--- config.mk ---
export PLATFORM = asap7
export DESIGN_NAME = mem_writeback
export DESIGN_NICKNAME = d
export VERILOG_FILES = /design/src/rtl/mem_writeback.sv
export SDC_FILE = /design/constraint.sdc
export NUM_CORES = 1
export LEC_CHECK = 0
export ABC_AREA = 1
export BUFFER_PORTS_ARGS = -buffer_cell BUFx2_ASAP7_75t_R
export CORE_MARGIN = 0.5
export CORE_UTILIZATION = 40
export CORNER = BC
export DETAILED_ROUTE_END_ITERATION = 16
export MAX_ROUTING_LAYER = M5
export PLACE_DENSITY = 0.69
export SYNTH_ARGS = -nofsm -noshare
export SYNTH_HDL_FRONTEND = slang
export SYNTH_SLANG_ARGS = --single-unit
export TNS_END_PERCENT = 10
--- constraint.sdc ---
# times in ps, capacitances in fF
create_clock -name clk -period 255 [get_ports clk]
set_input_delay 51 -clock clk [delete_from_list [all_inputs] [get_ports clk]]
set_output_delay 51 -clock clk [all_outputs]
set_load 1 [all_outputs]
--- src/rtl/mem_writeback.sv ---
// mem_writeback: retires execute results into the register file,
// runs data-memory stores/loads and issues fetch redirects.
//
// Ports:
//   clk, rst            clock, synchronous active-high reset
//   in_valid, in_*      execute-stage result bundle
//   stall               1 while busy (state != IDLE)
//   rf_we/waddr/wdata   register-file write port
//   mem_req/we/addr/    data-memory request, held until mem_ack
//   mem_wdata, mem_rdata, mem_ack
//   br_taken, br_target fetch redirect
//   mem_err             sticky timeout flag (MEMWB_TIMEOUT_EN only)
//
// Build option: define MEMWB_TIMEOUT_EN to abandon a memory access
// after 16 unacknowledged MEM_WAIT cycles and raise mem_err.
module mem_writeback (
  input  logic        clk,
  input  logic        rst,
  input  logic        in_valid,
  input  logic [4:0]  in_opcode,
  input  logic [31:0] in_alu_result,
  input  logic [31:0] in_rd,
  input  logic [31:0] in_rd_mem,
  input  logic [31:0] in_mem_result,
  input  logic [31:0] in_mem_out,
  input  logic [31:0] in_branch,
  input  logic        in_wrenable,
  output logic        stall,
  output logic        rf_we,
  output logic [4:0]  rf_waddr,
  output logic [31:0] rf_wdata,
  output logic        mem_req,
  output logic        mem_we,
  output logic [31:0] mem_addr,
  output logic [31:0] mem_wdata,
  input  logic [31:0] mem_rdata,
  input  logic        mem_ack,
  output logic        br_taken,
  output logic [31:0] br_target
`ifdef MEMWB_TIMEOUT_EN
  ,
  output logic        mem_err
`endif
);

  typedef enum logic [1:0] {
    IDLE     = 2'd0,
    MEM_WAIT = 2'd1,
    LOAD_WB  = 2'd2
  } state_t;

  state_t      state_q, state_d;

  logic        rf_we_q, rf_we_d;
  logic [4:0]  rf_waddr_q, rf_waddr_d;
  logic [31:0] rf_wdata_q, rf_wdata_d;
  logic        br_taken_q, br_taken_d;
  logic [31:0] br_target_q, br_target_d;
  logic        mem_req_q, mem_req_d;
  logic        mem_we_q, mem_we_d;
  logic [31:0] mem_addr_q, mem_addr_d;
  logic [31:0] mem_wdata_q, mem_wdata_d;
  logic [4:0]  ld_dst_q, ld_dst_d;

`ifdef MEMWB_TIMEOUT_EN
  logic [3:0]  cnt_q, cnt_d;
  logic        err_q, err_d;
`endif

  logic        is_alu;
  logic        is_cp;
  logic        is_b;
  logic        is_beg;
  logic        is_gp;

  // Only the low five bits of in_rd name a register.
  logic        unused_rd;
  assign unused_rd = ^in_rd[31:5];

  assign is_alu = ((in_opcode >= 5'd1)
                && (in_opcode <= 5'd5))
               || (in_opcode == 5'd9);
  assign is_cp  = (in_opcode == 5'd6);
  assign is_b   = (in_opcode == 5'd7);
  assign is_beg = (in_opcode == 5'd8);
  assign is_gp  = (in_opcode == 5'd10);

  assign stall     = (state_q != IDLE);
  assign rf_we     = rf_we_q;
  assign rf_waddr  = rf_waddr_q;
  assign rf_wdata  = rf_wdata_q;
  assign br_taken  = br_taken_q;
  assign br_target = br_target_q;
  assign mem_req   = mem_req_q;
  assign mem_we    = mem_we_q;
  assign mem_addr  = mem_addr_q;
  assign mem_wdata = mem_wdata_q;
`ifdef MEMWB_TIMEOUT_EN
  assign mem_err   = err_q;
`endif

  always_comb begin
    state_d     = state_q;
    rf_we_d     = 1'b0;
    rf_waddr_d  = 5'd0;
    rf_wdata_d  = 32'd0;
    br_taken_d  = 1'b0;
    br_target_d = 32'd0;
    mem_req_d   = mem_req_q;
    mem_we_d    = mem_we_q;
    mem_addr_d  = mem_addr_q;
    mem_wdata_d = mem_wdata_q;
    ld_dst_d    = ld_dst_q;
`ifdef MEMWB_TIMEOUT_EN
    cnt_d       = cnt_q;
    err_d       = err_q;
`endif

    unique case (state_q)
      IDLE: begin
        if (in_valid) begin
          unique case (1'b1)
            is_alu: begin
              if (in_wrenable) begin
                rf_we_d    = 1'b1;
                rf_waddr_d = in_rd[4:0];
                rf_wdata_d = in_alu_result;
              end
            end
            is_cp: begin
              state_d     = MEM_WAIT;
              mem_req_d   = 1'b1;
              mem_we_d    = 1'b1;
              mem_addr_d  = in_rd_mem;
              mem_wdata_d = in_mem_result;
`ifdef MEMWB_TIMEOUT_EN
              cnt_d       = 4'd0;
`endif
            end
            is_gp: begin
              state_d     = MEM_WAIT;
              mem_req_d   = 1'b1;
              mem_we_d    = 1'b0;
              mem_addr_d  = in_mem_out;
              mem_wdata_d = 32'd0;
              ld_dst_d    = in_rd_mem[4:0];
`ifdef MEMWB_TIMEOUT_EN
              cnt_d       = 4'd0;
`endif
            end
            is_b: begin
              br_taken_d  = 1'b1;
              br_target_d = in_branch;
            end
            is_beg: begin
              if (in_branch != 32'd0) begin
                br_taken_d  = 1'b1;
                br_target_d = in_branch;
              end
            end
            default: begin
            end
          endcase
        end
      end

      // mem_req is always high here, so ack is
      // only ever seen against a live request.
      MEM_WAIT: begin
        if (mem_ack) begin
          mem_req_d   = 1'b0;
          mem_we_d    = 1'b0;
          mem_addr_d  = 32'd0;
          mem_wdata_d = 32'd0;
          ld_dst_d    = 5'd0;
`ifdef MEMWB_TIMEOUT_EN
          cnt_d       = 4'd0;
`endif
          if (mem_we_q) begin
            state_d = IDLE;
          end else begin
            state_d    = LOAD_WB;
            rf_we_d    = 1'b1;
            rf_waddr_d = ld_dst_q;
            rf_wdata_d = mem_rdata;
          end
        end
`ifdef MEMWB_TIMEOUT_EN
        // 16th unacknowledged cycle: give up.
        else if (cnt_q == 4'hF) begin
          state_d     = IDLE;
          mem_req_d   = 1'b0;
          mem_we_d    = 1'b0;
          mem_addr_d  = 32'd0;
          mem_wdata_d = 32'd0;
          ld_dst_d    = 5'd0;
          cnt_d       = 4'd0;
          err_d       = 1'b1;
        end else begin
          cnt_d = cnt_q + 4'd1;
        end
`endif
      end

      // rf write is already registered on the
      // ack edge; this state just covers it.
      LOAD_WB: begin
        state_d = IDLE;
      end

      default: begin
        state_d = IDLE;
      end
    endcase
  end

  always_ff @(posedge clk) begin
    if (rst) begin
      state_q     <= IDLE;
      rf_we_q     <= 1'b0;
      rf_waddr_q  <= 5'd0;
      rf_wdata_q  <= 32'd0;
      br_taken_q  <= 1'b0;
      br_target_q <= 32'd0;
      mem_req_q   <= 1'b0;
      mem_we_q    <= 1'b0;
      mem_addr_q  <= 32'd0;
      mem_wdata_q <= 32'd0;
      ld_dst_q    <= 5'd0;
`ifdef MEMWB_TIMEOUT_EN
      cnt_q       <= 4'd0;
      err_q       <= 1'b0;
`endif
    end else begin
      state_q     <= state_d;
      rf_we_q     <= rf_we_d;
      rf_waddr_q  <= rf_waddr_d;
      rf_wdata_q  <= rf_wdata_d;
      br_taken_q  <= br_taken_d;
      br_target_q <= br_target_d;
      mem_req_q   <= mem_req_d;
      mem_we_q    <= mem_we_d;
      mem_addr_q  <= mem_addr_d;
      mem_wdata_q <= mem_wdata_d;
      ld_dst_q    <= ld_dst_d;
`ifdef MEMWB_TIMEOUT_EN
      cnt_q       <= cnt_d;
      err_q       <= err_d;
`endif
    end
  end

endmodule

Word level (Yosys, flattened, before mapping)
Index checks and enable logic that the tools add are counted.

cells by class
  $lt $le $gt $ge = 2
  eq/ne operators = 11
  mux-type cells = 45
  bitwise logic cells = 2
  reductions and logical operators = 12

operator list
  operator                                                                             count
  32-bit one-hot mux with 2 select lines                                               6
  32-bit two-way mux                                                                   9
  5-bit two-way mux                                                                    8
  32-bit nonzero test                                                                  1
  5-bit one-hot mux with 2 select lines                                                2
  5-bit by 4-bit == test with 1-bit output, second input constant                      3
  4-bit AND reduction                                                                  3
  5-bit by 3-bit == test with 1-bit output, second input constant                      2
  1-bit two-way mux                                                                    10
  1-bit one-hot mux with 2 select lines                                                5
  2-bit two-way mux                                                                    4
  2-bit != test, second input constant                                                 4
  5-bit by 1-bit greater-or-equal comparator with 1-bit output, second input constant  1
  5-bit by 3-bit less-or-equal comparator with 1-bit output, second input constant     1
  2-bit one-hot mux with 2 select lines                                                1
  2-bit nonzero test                                                                   2
  3-bit != test, second input constant                                                 1
  3-bit AND reduction                                                                  1
  3-bit OR reduction                                                                   1
  2-bit by 1-bit == test with 1-bit output, second input constant                      1
  2-bit zero test                                                                      1
  1-bit inverter                                                                       2
  2-bit OR reduction                                                                   1
  1-bit logical AND                                                                    1
  1-bit logical OR                                                                     1

word-level totals
  bits in registers = 144
  input bits = 234
  output and inout bits = 138
  word-level logic and storage cells = 83

Depth between registers and ports, before layout
Gate-level depths: netlist (run 1).

  depth after elaboration = 6
  mapped depth = 9
  depth with buffers taken out = 7

Least setup slack after synthesis (run 1)
No wires, ideal clock.

  path kind = in2reg
  start point = input in_opcode[2]
  end point = register mem_addr_q[7] (netlist: mem_addr[7])
  library setup time = 11.6 ps
  arrival time = 206.6 ps
  required time = 243.4 ps
  slack = 36.8 ps
  stages on the path = 8
  path buffers = 3
  cells stage by stage = BUFx3 NOR3x1 AOI21x1 AOI21x1 BUFx3 BUFx2 NAND2x1 AOI21x1

between the ends
  longest elaborated chain between the ends = 4
  elaborated cells on any way between the ends = 7
  those cells by class = 3 x eq/ne; 3 x mux; 1 x reduce/logical

RTL lines
  item                                                                                                  line    text
  from (decl)                                                                                           20      input logic [4:0] in_opcode,
  5-bit by 4-bit == test with 1-bit output or 5-bit by 3-bit == test with 1-bit output (tied branches)  86, 83
  32-bit one-hot mux with 2 select lines                                                                122     unique case (1'b1)
  32-bit two-way mux                                                                                    121     if (in_valid) begin
  32-bit one-hot mux with 2 select lines                                                                119     unique case (state_q)
  to (signal assigned)                                                                                  243     mem_addr_q <= mem_addr_d;
  to (decl)                                                                                             61      logic [31:0] mem_addr_q, mem_addr_d;

Parallel ways exist; a longest one is shown, timed or not. The select of a mux whose other input is x is not followed.
A chain may end at the register's enable or synchronous reset.

Worst setup path in the final report (run 1)
  start point = register state_q[1]
  end point = register mem_addr_q[28] (netlist: mem_addr[28])

between the ends
  longest elaborated chain between the ends = 3
  elaborated cells on any way between the ends = 8
  those cells by class = 4 x eq/ne; 1 x mux; 3 x reduce/logical

RTL lines
  item                                                                         line  text
  from (decl)                                                                  52    state_t state_q, state_d;
  from (signal assigned)                                                       235   state_q <= state_d;
  2-bit by 1-bit == test with 1-bit output or 2-bit zero test (tied branches)  119
  2-bit != test (no source line) (tied with other cells)                       --
  4-bit AND reduction (no source line)                                         --

Parallel ways exist; a longest one is shown, timed or not.

==> out/qor.tcl, run 1 <==
set qor(routed_wirelength_um) 2680
set qor(root_buffer) {BUFx4_ASAP7_75t_R}
set qor(core_area_um2) 281
set qor(synth.cells.most_frequent) {INVx1_ASAP7_75t_R, DFFHQNx1_ASAP7_75t_R, NOR2x1_ASAP7_75t_R, OAI21x1_ASAP7_75t_R, AOI21x1_ASAP7_75t_R}
set qor(cts_num_sinks) 144
set qor(layout_filler_cell_count) 1519
set qor(critPathRequiredTime_ps) 307
set qor(die_h_um) 17.9
set qor(final-max-slew-violation-count) 0
set qor(placedCellCount) 1332
set qor(synth-seq-area-share_pct) 36.9
set qor(post_synth_instance_area_um2) 114
set qor(antenna-diode-count) 0
set qor(cts_tree) {built}
set qor(transition_time_at_the_pin_with_the_least_slew_margin_ps) 128
set qor(yosys.area.top_type_share_pct) 36.9
set qor(hold_violations) 0
set qor(finalWorstPathRequiredPeriod_ps) 228
set qor(mapped_nets) 1142
set qor(final_antenna_net_count) 0
set qor(synth_flop_cell) {DFFHQNx1_ASAP7_75t_R}
set qor(drt_drc_violations_left) 0
set qor(fmax_mhz) 4380
set qor(synth.area.top_cells) {DFFHQNx1_ASAP7_75t_R, NAND3x1_ASAP7_75t_R, NOR2x1_ASAP7_75t_R}
set qor(setup.worst_path.class) {reg -> reg}
set qor(setup_viol_count_final) 0
set qor(globalplace.congestion) 0.575
set qor(final_cells) 1377
set qor(detailroute.via_count) 8885
set qor(totalNegativeSetupSlack_ps) 0
set qor(rsz0062_at_grt) {false}
set qor(final.setup_skew_ps) 3.60
set qor(fin_crit_sh_pct) 89.4
set qor(cp.arrival_ps) 280
set qor(critical_path.reg2reg.startpoint) {state_q[1]$_SDFFE_PP0P_}
set qor(synth.yosys.warnings) 1
set qor(layout-area-overhead-vs-synth_pct) 30.4
set qor(asr_flop_ratio_synth_pct) 0
set qor(grt_start_max_net_pins) 50
set qor(clk_latency_ps) 62
set qor(core.rowCount) 62
set qor(pin_count) 372
set qor(kind_of_end_point_of_the_critical_path) {flip-flop}
set qor(clock_pin_slew_on_the_worst_setup_and_hold_paths_ps) 14
set qor(class_of_the_most_critical_hold_timing_path) {in -> reg}
set qor(placement.io_buffers) 344
set qor(multi_input_logic_area_um2) 59.8
set qor(starting_density_of_the_core_pct) 40.5
set qor(synth_cell_type_count) 23
set qor(worst-r2r-cell-count) 6
set qor(first_global_vias) 8737
set qor(ir_worst_vdd_uv) 4820
set qor(cts_made_buffers) 17
set qor(number_of_synthesized_register_bits) 144
set qor(gate_count_of_the_mapped_netlist) 908
set qor(final_net_count) 1474
set qor(hp-start) {mem_rdata[19]}
set qor(cts.htree.levels) 4
set qor(grt_pass1_wl_um) 4200
set qor(synthMostInstantiatedCell) {INVx1_ASAP7_75t_R}
set qor(first_pass_iters) 4
set qor(totalPowerFinal_mw) 2.29
set qor(post-place-ws_ps) 20.0
set qor(grt_usage_pct) 13.2
set qor(postCtsSetupBuffers) 0
set qor(routed_via_density) 6.45
set qor(seq_area_um2) 42.0
set qor(design.die.area_um2) 319
set qor(hold_path_end) {rf_wdata[19]$_SDFF_PP0_}
set qor(leakage_power_of_the_design_nw) 91.5
set qor(reg2reg_setup_slack_ps) 27
set qor(setup_slack_ps) 26.9
set qor(die_width_um) 17.9
set qor(hpwl_um) 1950
set qor(synth.avg_cell_area_um2) 0.125
set qor(postLayoutCoreUtil_pct) 52.8
set qor(cap_viol_max_count) 0
set qor(power.density_cell_area_mw_per_mm2) 15400
set qor(worst_slew_margin_rel_pct) 60.0
set qor(worst_hold_path_cells) 3
set qor(timing.critical_path.fanout_max) 37
set qor(synth.largest_area_cell) {DFFHQNx1_ASAP7_75t_R}
set qor(post_route_cells_drive_above_1_share_pct) 37.0
set qor(wire_per_inst_um) 1.95
set qor(run_status) {finished clean}
set qor(worst_r2r_endpoint) {mem_addr[28]$_SDFFE_PP0P_}
set qor(drt_iter0_drc) 140
set qor(cts_buffer_depth) 2
set qor(remaining_global_route_overflow) 0
set qor(timing.critical_path.from_type) {flip-flop}
==> critical path: stages (launching register included) <==
cell and delay, ps:
DFFHQNx1_ASAP7_75t_R 63, NAND3x1_ASAP7_75t_R 34, NAND3x1_ASAP7_75t_R 23, AOI21x1_ASAP7_75t_R 22, BUFx6f_ASAP7_75t_R 29, NOR2x1_ASAP7_75t_R 18, NOR2x1_ASAP7_75t_R 10
==> where the power goes <==
group | switching [mW] | internal, mW
sequential | 0.00772 | 0.890
combinational | 0.217 | 0.161
clock | 0.422 | 0.594
total | 0.647 | 1.64
==> cell type report <==
type	instances	area share [%]
Clock buffer	22	3.36
Clock inverter	10	1.51
Inverter	152	4.52
Multi-Input combinational cell	540	40.3
Sequential cell	144	28.3
Tap cell	124	2.44
Timing Repair Buffer	385	19.6
==> stage by stage <==
step / hold WS [ps] / instance area (um2)
finish: 4.16 / 148
global route: 1.90 / 148
CTS: 0.366 / 148
detailed placement: 38.8 / 140
global placement: 38.7 / 140
floorplan: 37.4 / 114
==> state kept, by name, indices dropped and copies added (netlist names) <==
| signal | flops |
|---|---|
| state_q | 2 |
| rf_wdata | 32 |
| mem_we | 1 |
| rf_waddr | 5 |
| br_target | 32 |
| br_taken | 1 |
| mem_req | 1 |
| ld_dst_q | 5 |
| mem_addr | 32 |
| mem_wdata | 32 |
| rf_we | 1 |
==> worst max-delay path by stage <==
stage	startpoint	endpoint	slack (ps)	cells past startpoint
6_report	state_q[1]$_SDFFE_PP0P_	mem_addr[28]$_SDFFE_PP0P_	27	6
4_1_cts	state_q[1]$_SDFFE_PP0P_	stall	26	2
3_3_place_gp	in_opcode[1]	mem_addr[16]$_SDFFE_PP0P_	20	9
5_1_grt	state_q[1]$_SDFFE_PP0P_	mem_addr[28]$_SDFFE_PP0P_	17	7
2_1_floorplan	in_opcode[2]	mem_addr[7]$_SDFFE_PP0P_	37	8
3_5_place_dp	in_opcode[1]	mem_addr[19]$_SDFFE_PP0P_	20	9
==> cell families (layout without fill, tap and decap cells) <==
group                  Yosys count  after routing  synth area share, %
AOI/OAI and AO/OA              219            219                 22.3
buffers and inverters          224            569                 10.8
DFF                            144            144                 36.9
and+or+nand+nor                321            321                 30.1
==> layer usage <==
layer  up-vias  track usage, %  wire length, um
M7           -               -                0
M6           0               -                0
M5           0            3.23              110
M4         146            4.39              312
M3         587            18.7             1180
M2        4581            23.6             1080
M1        3571               -                -
==> placed cells by master (no fill, tap or decap), types with 32 or more instances in the layout <==
| master | instances |
|---|---|
| NAND2x1_ASAP7_75t_R | 59 |
| NOR2x1_ASAP7_75t_R | 122 |
| BUFx2_ASAP7_75t_R | 358 |
| OAI21x1_ASAP7_75t_R | 91 |
| NAND3x1_ASAP7_75t_R | 75 |
| INVx1_ASAP7_75t_R | 149 |
| AND3x1_ASAP7_75t_R | 34 |
| OA211x2_ASAP7_75t_R | 32 |
| AOI21x1_ASAP7_75t_R | 89 |
| DFFHQNx1_ASAP7_75t_R | 144 |
==> timing repair <==
item,CTS,global route
hold endpoints to repair,13,0
hold buffers,13,0
resized for setup,0,0
No activity file was read; power rests on OpenSTA's default activity.
==> run 2: changes to the inputs <==
CTS_BUF_LIST = BUFx4_ASAP7_75t_R   (was not set)
==> run 2 against run 1 <==
Combinational power about the same. Power down 18%. Register-to-register slack worse by 5 ps. Largest power group is now registers. Worst setup slack got worse by 5.1 ps.
==> out/qor.tcl, run 2 (same netlist as run 1, synthesis figures left out) <==
set qor(run_status) {finished clean}
set qor(fmax_mhz) 4290
set qor(timing.critical_path.slowest_stage_cell) {DFFHQNx1_ASAP7_75t_R}
set qor(antenna-diode-count) 0
set qor(detailroute.via_count) 8794
set qor(design.die.area_um2) 319
set qor(cts.htree.levels) 4
set qor(class_of_the_most_critical_hold_timing_path) {in -> reg}
set qor(die_h_um) 17.9
set qor(rsz0062_at_grt) {false}
set qor(grt_usage_pct) 13.2
set qor(pin_count) 372
set qor(ctsHoldBuffers) 0
set qor(setup_slack_ps) 21.8
set qor(core.rowCount) 62
set qor(cap_viol_max_count) 0
set qor(final_cell_mix) {BUFx2_ASAP7_75t_R, INVx1_ASAP7_75t_R, DFFHQNx1_ASAP7_75t_R}
set qor(fin_crit_sh_pct) 91.5
set qor(critical_path.most_common_cell) {AOI21x1_ASAP7_75t_R}
set qor(drt_iter0_drc) 126
set qor(remaining_global_route_overflow) 0
set qor(critPathRequiredTime_ps) 299
set qor(setup.worst_path.class) {reg -> reg}
set qor(final_net_count) 1461
set qor(post-place-ws_ps) 20.0
set qor(routed_wirelength_um) 2670
set qor(ir_worst_vdd_uv) 3420
set qor(final.setup_skew_ps) 3.50
set qor(first_pass_iters) 4
set qor(whs_ps) 6.76
set qor(cts_repair_resize_count) 0
set qor(path_cells) {INVx2, NOR2x1, BUFx3, AOI21x1, NAND2x1, AOI21x1}
set qor(cts_num_sinks) 144
set qor(cp.arrival_ps) 277
set qor(grt_start_max_net_pins) 50
set qor(globalplace.congestion) 0.575
set qor(kind_of_end_point_of_the_critical_path) {flip-flop}
set qor(post_route_cells_drive_above_1_share_pct) 36.3
set qor(die_width_um) 17.9
set qor(totalNegativeSetupSlack_ps) 0
set qor(final_antenna_net_count) 0
set qor(leakage_power_of_the_design_nw) 87.7
set qor(cts_tree) {built}
set qor(grt_pass1_wl_um) 4180
set qor(timing.critical_path.fanout_max) 32
set qor(clk_latency_ps) 56
set qor(drt_drc_violations_left) 0
set qor(finalWorstPathRequiredPeriod_ps) 233
set qor(layout_commonest_cell) {BUFx2_ASAP7_75t_R}
set qor(transition_time_at_the_pin_with_the_least_slew_margin_ps) 136
set qor(postCtsSetupBuffers) 0
set qor(totalPowerFinal_mw) 1.87
set qor(final-max-slew-violation-count) 0
set qor(clock_pin_slew_on_the_worst_setup_and_hold_paths_ps) 24
set qor(worst_slew_margin_rel_pct) 57.5
set qor(cts_buffer_depth) 2
set qor(cts_made_buffers) 17
set qor(setup_viol_count_final) 0
set qor(starting_density_of_the_core_pct) 40.5
set qor(routed_via_density) 6.45
set qor(placement.io_buffers) 344
set qor(root_buffer) {BUFx4_ASAP7_75t_R}
set qor(groute.layer.m3.usage_pct) 18.3
set qor(layout-area-overhead-vs-synth_pct) 27.1
set qor(grt.m2_usage_pct) 23.7
set qor(global_route.usage.m4_pct) 4.59
set qor(hpwl_um) 1950
set qor(grt_most_used_layer) {M2}
set qor(critical_path.n_buffers_inverters) 2
set qor(postLayoutCoreUtil_pct) 51.5
set qor(timing.critical_path.from_type) {flip-flop}
set qor(power.density_cell_area_mw_per_mm2) 13000
set qor(hold_violations) 0
set qor(wire_per_inst_um) 1.96
set qor(critPathMaxStageDelay_ps) 65
set qor(cpLargestDelayFamily) {flip-flops}
set qor(first_global_vias) 8621
set qor(core_area_um2) 281
-- run 2: cell count changes in the layout (fill, tap and decap cells not counted) --
cell,before,now
BUFx2_ASAP7_75t_R,358,344
INVx4_ASAP7_75t_R,0,3
BUFx10_ASAP7_75t_R,16,0
BUFx4_ASAP7_75t_R,1,18
BUFx24_ASAP7_75t_R,3,0
BUFx12_ASAP7_75t_R,1,0
INVx2_ASAP7_75t_R,2,3
-- run 2: tightest hold or removal path: cells and delay by family --
kind / cells / cell delay, ps
AND/OR/NAND/NOR: 1 / 8
AO/OA/AOI/OAI: 1 / 7
buffers and inverters: 1 / 11
-- run 2: layout make-up --
type | instances | area, um2
timing repair buffer | 372 | 28.2
tap | 124 | 3.62
clock buffer | 18 | 1.84
multi-input combinational | 540 | 59.8
sequential | 144 | 42.0
fill | 1530 | 136
clock inverter | 14 | 2.57
inverter | 152 | 6.71
-- run 2: where the power goes --
part	switching, mW	internal (mW)
sequential	0.00772	0.883
combinational	0.216	0.158
clock	0.393	0.216
total	0.616	1.26
-- run 2: final timing paths --
path / from / endpoint / slack, ps / cells after the start
max: state_q[1]$_SDFFE_PP0P_ / mem_addr[7]$_SDFFE_PP0P_ / 22 / 6
min: mem_rdata[13] / rf_wdata[13]$_SDFF_PP0_ / 7 / 3
max reg2reg: state_q[1]$_SDFFE_PP0P_ / mem_addr[7]$_SDFFE_PP0P_ / 22 / 6
min reg2reg: mem_we$_SDFFE_PP0P_ / mem_we$_SDFFE_PP0P_ / 39 / 1
-- run 2: per-layer routing --
| metal | part of all wire, % | routed length (um) |
|---|---|---|
| M7 | 0 | 0 |
| M3 | 44 | 1170 |
| M4 | 12 | 324 |
| M6 | 0 | 0 |
| M5 | 4.0 | 107 |
| M2 | 40 | 1070 |
-- run 2: through the flow --
stage	area, um2	std cells
after floorplan	114	908
after global placement	140	1332
after detailed placement	140	1332
after CTS	145	1364
after global routing	145	1364
final	145	1364
==> run 3: changes to the inputs <==
REMOVE_ABC_BUFFERS = 1   (was not set)
clock period = 285 ps   (was 255 ps; I/O delays follow)
==> run 3 against run 2 <==
First-iteration DRC count rose by 33%. Sequential share of layout area grew 0.24 points. Core utilization shrank 0.42 points. Fmax decreased by 1.0%. Non-clock buffer count increased by 6. Sequential power is 10% lower. Highest routed layer unchanged. Clock-buffer cell count unchanged. Clock power is 20% lower. Register-to-register slack better by 28 ps. Cell area is 0.82% lower. Hold slack better by 6.5 ps. Power down 13%.
==> out/qor.tcl, run 3 (same netlist as run 1, synthesis figures left out) <==
set qor(detailroute.via_count) 8849
set qor(root_buffer) {BUFx4_ASAP7_75t_R}
set qor(design.die.area_um2) 319
set qor(cpLargestDelayFamily) {simple AND/OR/NAND/NOR gates}
set qor(cts_made_buffers) 17
set qor(ctsHoldBuffers) 0
set qor(clock_pin_slew_on_the_worst_setup_and_hold_paths_ps) 22
set qor(fmax_mhz) 4240
set qor(die_h_um) 17.9
set qor(pin_count) 372
set qor(final_cell_mix) {BUFx2_ASAP7_75t_R, INVx1_ASAP7_75t_R, DFFHQNx1_ASAP7_75t_R}
set qor(cts_tree) {built}
set qor(groute.layer.m3.usage_pct) 18.7
set qor(rsz0062_at_grt) {false}
set qor(grt_start_max_net_pins) 44
set qor(wl_m2_um) 1040
set qor(hpwl_um) 2040
set qor(hold_violations) 0
set qor(drt_iter0_drc) 168
set qor(kind_of_end_point_of_the_critical_path) {flip-flop}
set qor(power.density_cell_area_mw_per_mm2) 11300
set qor(drt_drc_violations_left) 0
set qor(worst_r2r_endpoint) {rf_wdata[21]$_SDFF_PP0_}
set qor(critPathRequiredTime_ps) 330
set qor(layout.cell_area.non_filler_um2) 143
set qor(postCtsSetupBuffers) 0
set qor(grt_usage_pct) 13.3
set qor(reg2reg_setup_slack_ps) 49
set qor(clk_latency_ps) 55
set qor(final_cells) 1370
set qor(first_global_vias) 8571
set qor(crit_end) {rf_wdata[21]$_SDFF_PP0_}
set qor(global_route.usage.m4_pct) 3.62
set qor(cts.htree.levels) 4
set qor(whs_ps) 13.3
set qor(leakage_power_of_the_design_nw) 87.3
set qor(die_width_um) 17.9
set qor(antenna-diode-count) 0
set qor(layout_filler_cell_count) 1534
set qor(run_status) {finished clean}
set qor(critical_path.reg2reg.startpoint) {state_q[1]$_SDFFE_PP0P_}
set qor(post_route_cells_drive_above_1_share_pct) 36.6
set qor(cts_buffer_depth) 2
set qor(detailroute.wirelength.m4_um) 230
set qor(first_pass_iters) 3
set qor(cts_repair_resize_count) 0
set qor(critPathMaxStageDelay_ps) 67
set qor(timing.critical_path.from_type) {flip-flop}
set qor(routed_wirelength_um) 2680
set qor(setup_viol_count_final) 0
set qor(setup.worst_path.class) {reg -> reg}
set qor(critical_path.n_buffers_inverters) 2
set qor(ir_worst_vdd_uv) 3290
set qor(path_cells) {INVx2, NOR2x1, AND3x1, BUFx6f, NAND2x1, AOI21x1}
set qor(grt_pass1_wl_um) 4160
set qor(transition_time_at_the_pin_with_the_least_slew_margin_ps) 162
set qor(final-max-slew-violation-count) 0
set qor(cp.arrival_ps) 281
set qor(placement.io_buffers) 344
set qor(worst-path-stages) 6
set qor(remaining_global_route_overflow) 0
set qor(route.m3.wl_um) 1180
set qor(class_of_the_most_critical_hold_timing_path) {in -> reg}
set qor(timing.critical_path.fanout_max) 20
set qor(final_antenna_net_count) 0
set qor(final.setup_skew_ps) 2.80
set qor(layout_commonest_cell) {BUFx2_ASAP7_75t_R}
set qor(wire_per_inst_um) 1.96
set qor(globalplace.congestion) 0.607
set qor(core.rowCount) 62
set qor(fin_crit_sh_pct) 82.7
set qor(placedCellCount) 1338
set qor(worst_slew_margin_rel_pct) 49.3
set qor(cap_viol_max_count) 0
set qor(postLayoutCoreUtil_pct) 51.0
set qor(finalWorstPathRequiredPeriod_ps) 236
set qor(starting_density_of_the_core_pct) 40.5
set qor(grt.m2_usage_pct) 22.5
set qor(final_net_count) 1467
set qor(post_dp_area_um2) 140
set qor(core_area_um2) 281
set qor(worst-r2r-cell-count) 6
set qor(grt_most_used_layer) {M2}
set qor(timing.critical_path.slowest_stage_cell) {DFFHQNx1_ASAP7_75t_R}
set qor(cts_num_sinks) 144
set qor(routed_via_density) 6.46
set qor(layout-area-overhead-vs-synth_pct) 26.1
set qor(timing_startpoint_of_the_critical_path) {state_q[1]$_SDFFE_PP0P_}
## run 3: changes by cell type in the layout (fill, tap and decap cells not counted), sizes merged
cell     change
BUF          +6
CKINVDC      -5
INV          +5
## run 3: layer usage
layer / up-vias / share of wire [%]
M7: - / 0
M6: 0 / 0
M5: 0 / 8.5
M4: 238 / 8.6
M3: 543 / 44
M2: 4511 / 39
M1: 3557 / -
## run 3: tightest hold or removal path: cells and delay by family
family	cells	cell delay, ps
AOI/OAI and AO/OA	1	8
buffers and inverters	1	11
and+or+nand+nor	1	8
## run 3: how the worst min path moves through the flow
stage | from | endpoint | slack, ps | cells past startpoint
floorplan | mem_we$_SDFFE_PP0P_ | mem_we$_SDFFE_PP0P_ | 37 | 1
global placement | mem_we$_SDFFE_PP0P_ | mem_we$_SDFFE_PP0P_ | 38 | 1
detailed placement | mem_we$_SDFFE_PP0P_ | mem_we$_SDFFE_PP0P_ | 39 | 1
CTS | mem_rdata[18] | rf_wdata[18]$_SDFF_PP0_ | 11 | 3
global route | mem_rdata[8] | rf_wdata[8]$_SDFF_PP0_ | 10 | 3
finish | mem_rdata[8] | rf_wdata[8]$_SDFF_PP0_ | 13 | 3
## run 3: through the flow
step	power (mW)	setup slack, ps	setup TNS [ps]
floorplan	1.07	-253	-26622
global placement	1.16	40.7	0
detailed placement	1.16	38.1	0
CTS	1.63	49.9	0
global route	1.67	39.6	0
finish	1.62	49.3	0
## run 3: area by class of cell
| cell class | instances | area (um2) | area share [%] |
|---|---|---|---|
| Clock buffer | 18 | 1.84 | 1.28 |
| Multi-Input combinational cell | 540 | 59.8 | 41.7 |
| Timing Repair Buffer | 378 | 28.4 | 19.8 |
| Sequential cell | 144 | 42.0 | 29.3 |
| Clock inverter | 14 | 1.15 | 0.803 |
| Tap cell | 124 | 3.62 | 2.52 |
| Inverter | 152 | 6.71 | 4.67 |
## run 3: report_power, final
group / total (mW) / internal, mW / switching (mW)
clock: 0.490 / 0.178 / 0.312
sequential: 0.798 / 0.791 / 0.00685
combinational: 0.335 / 0.142 / 0.192
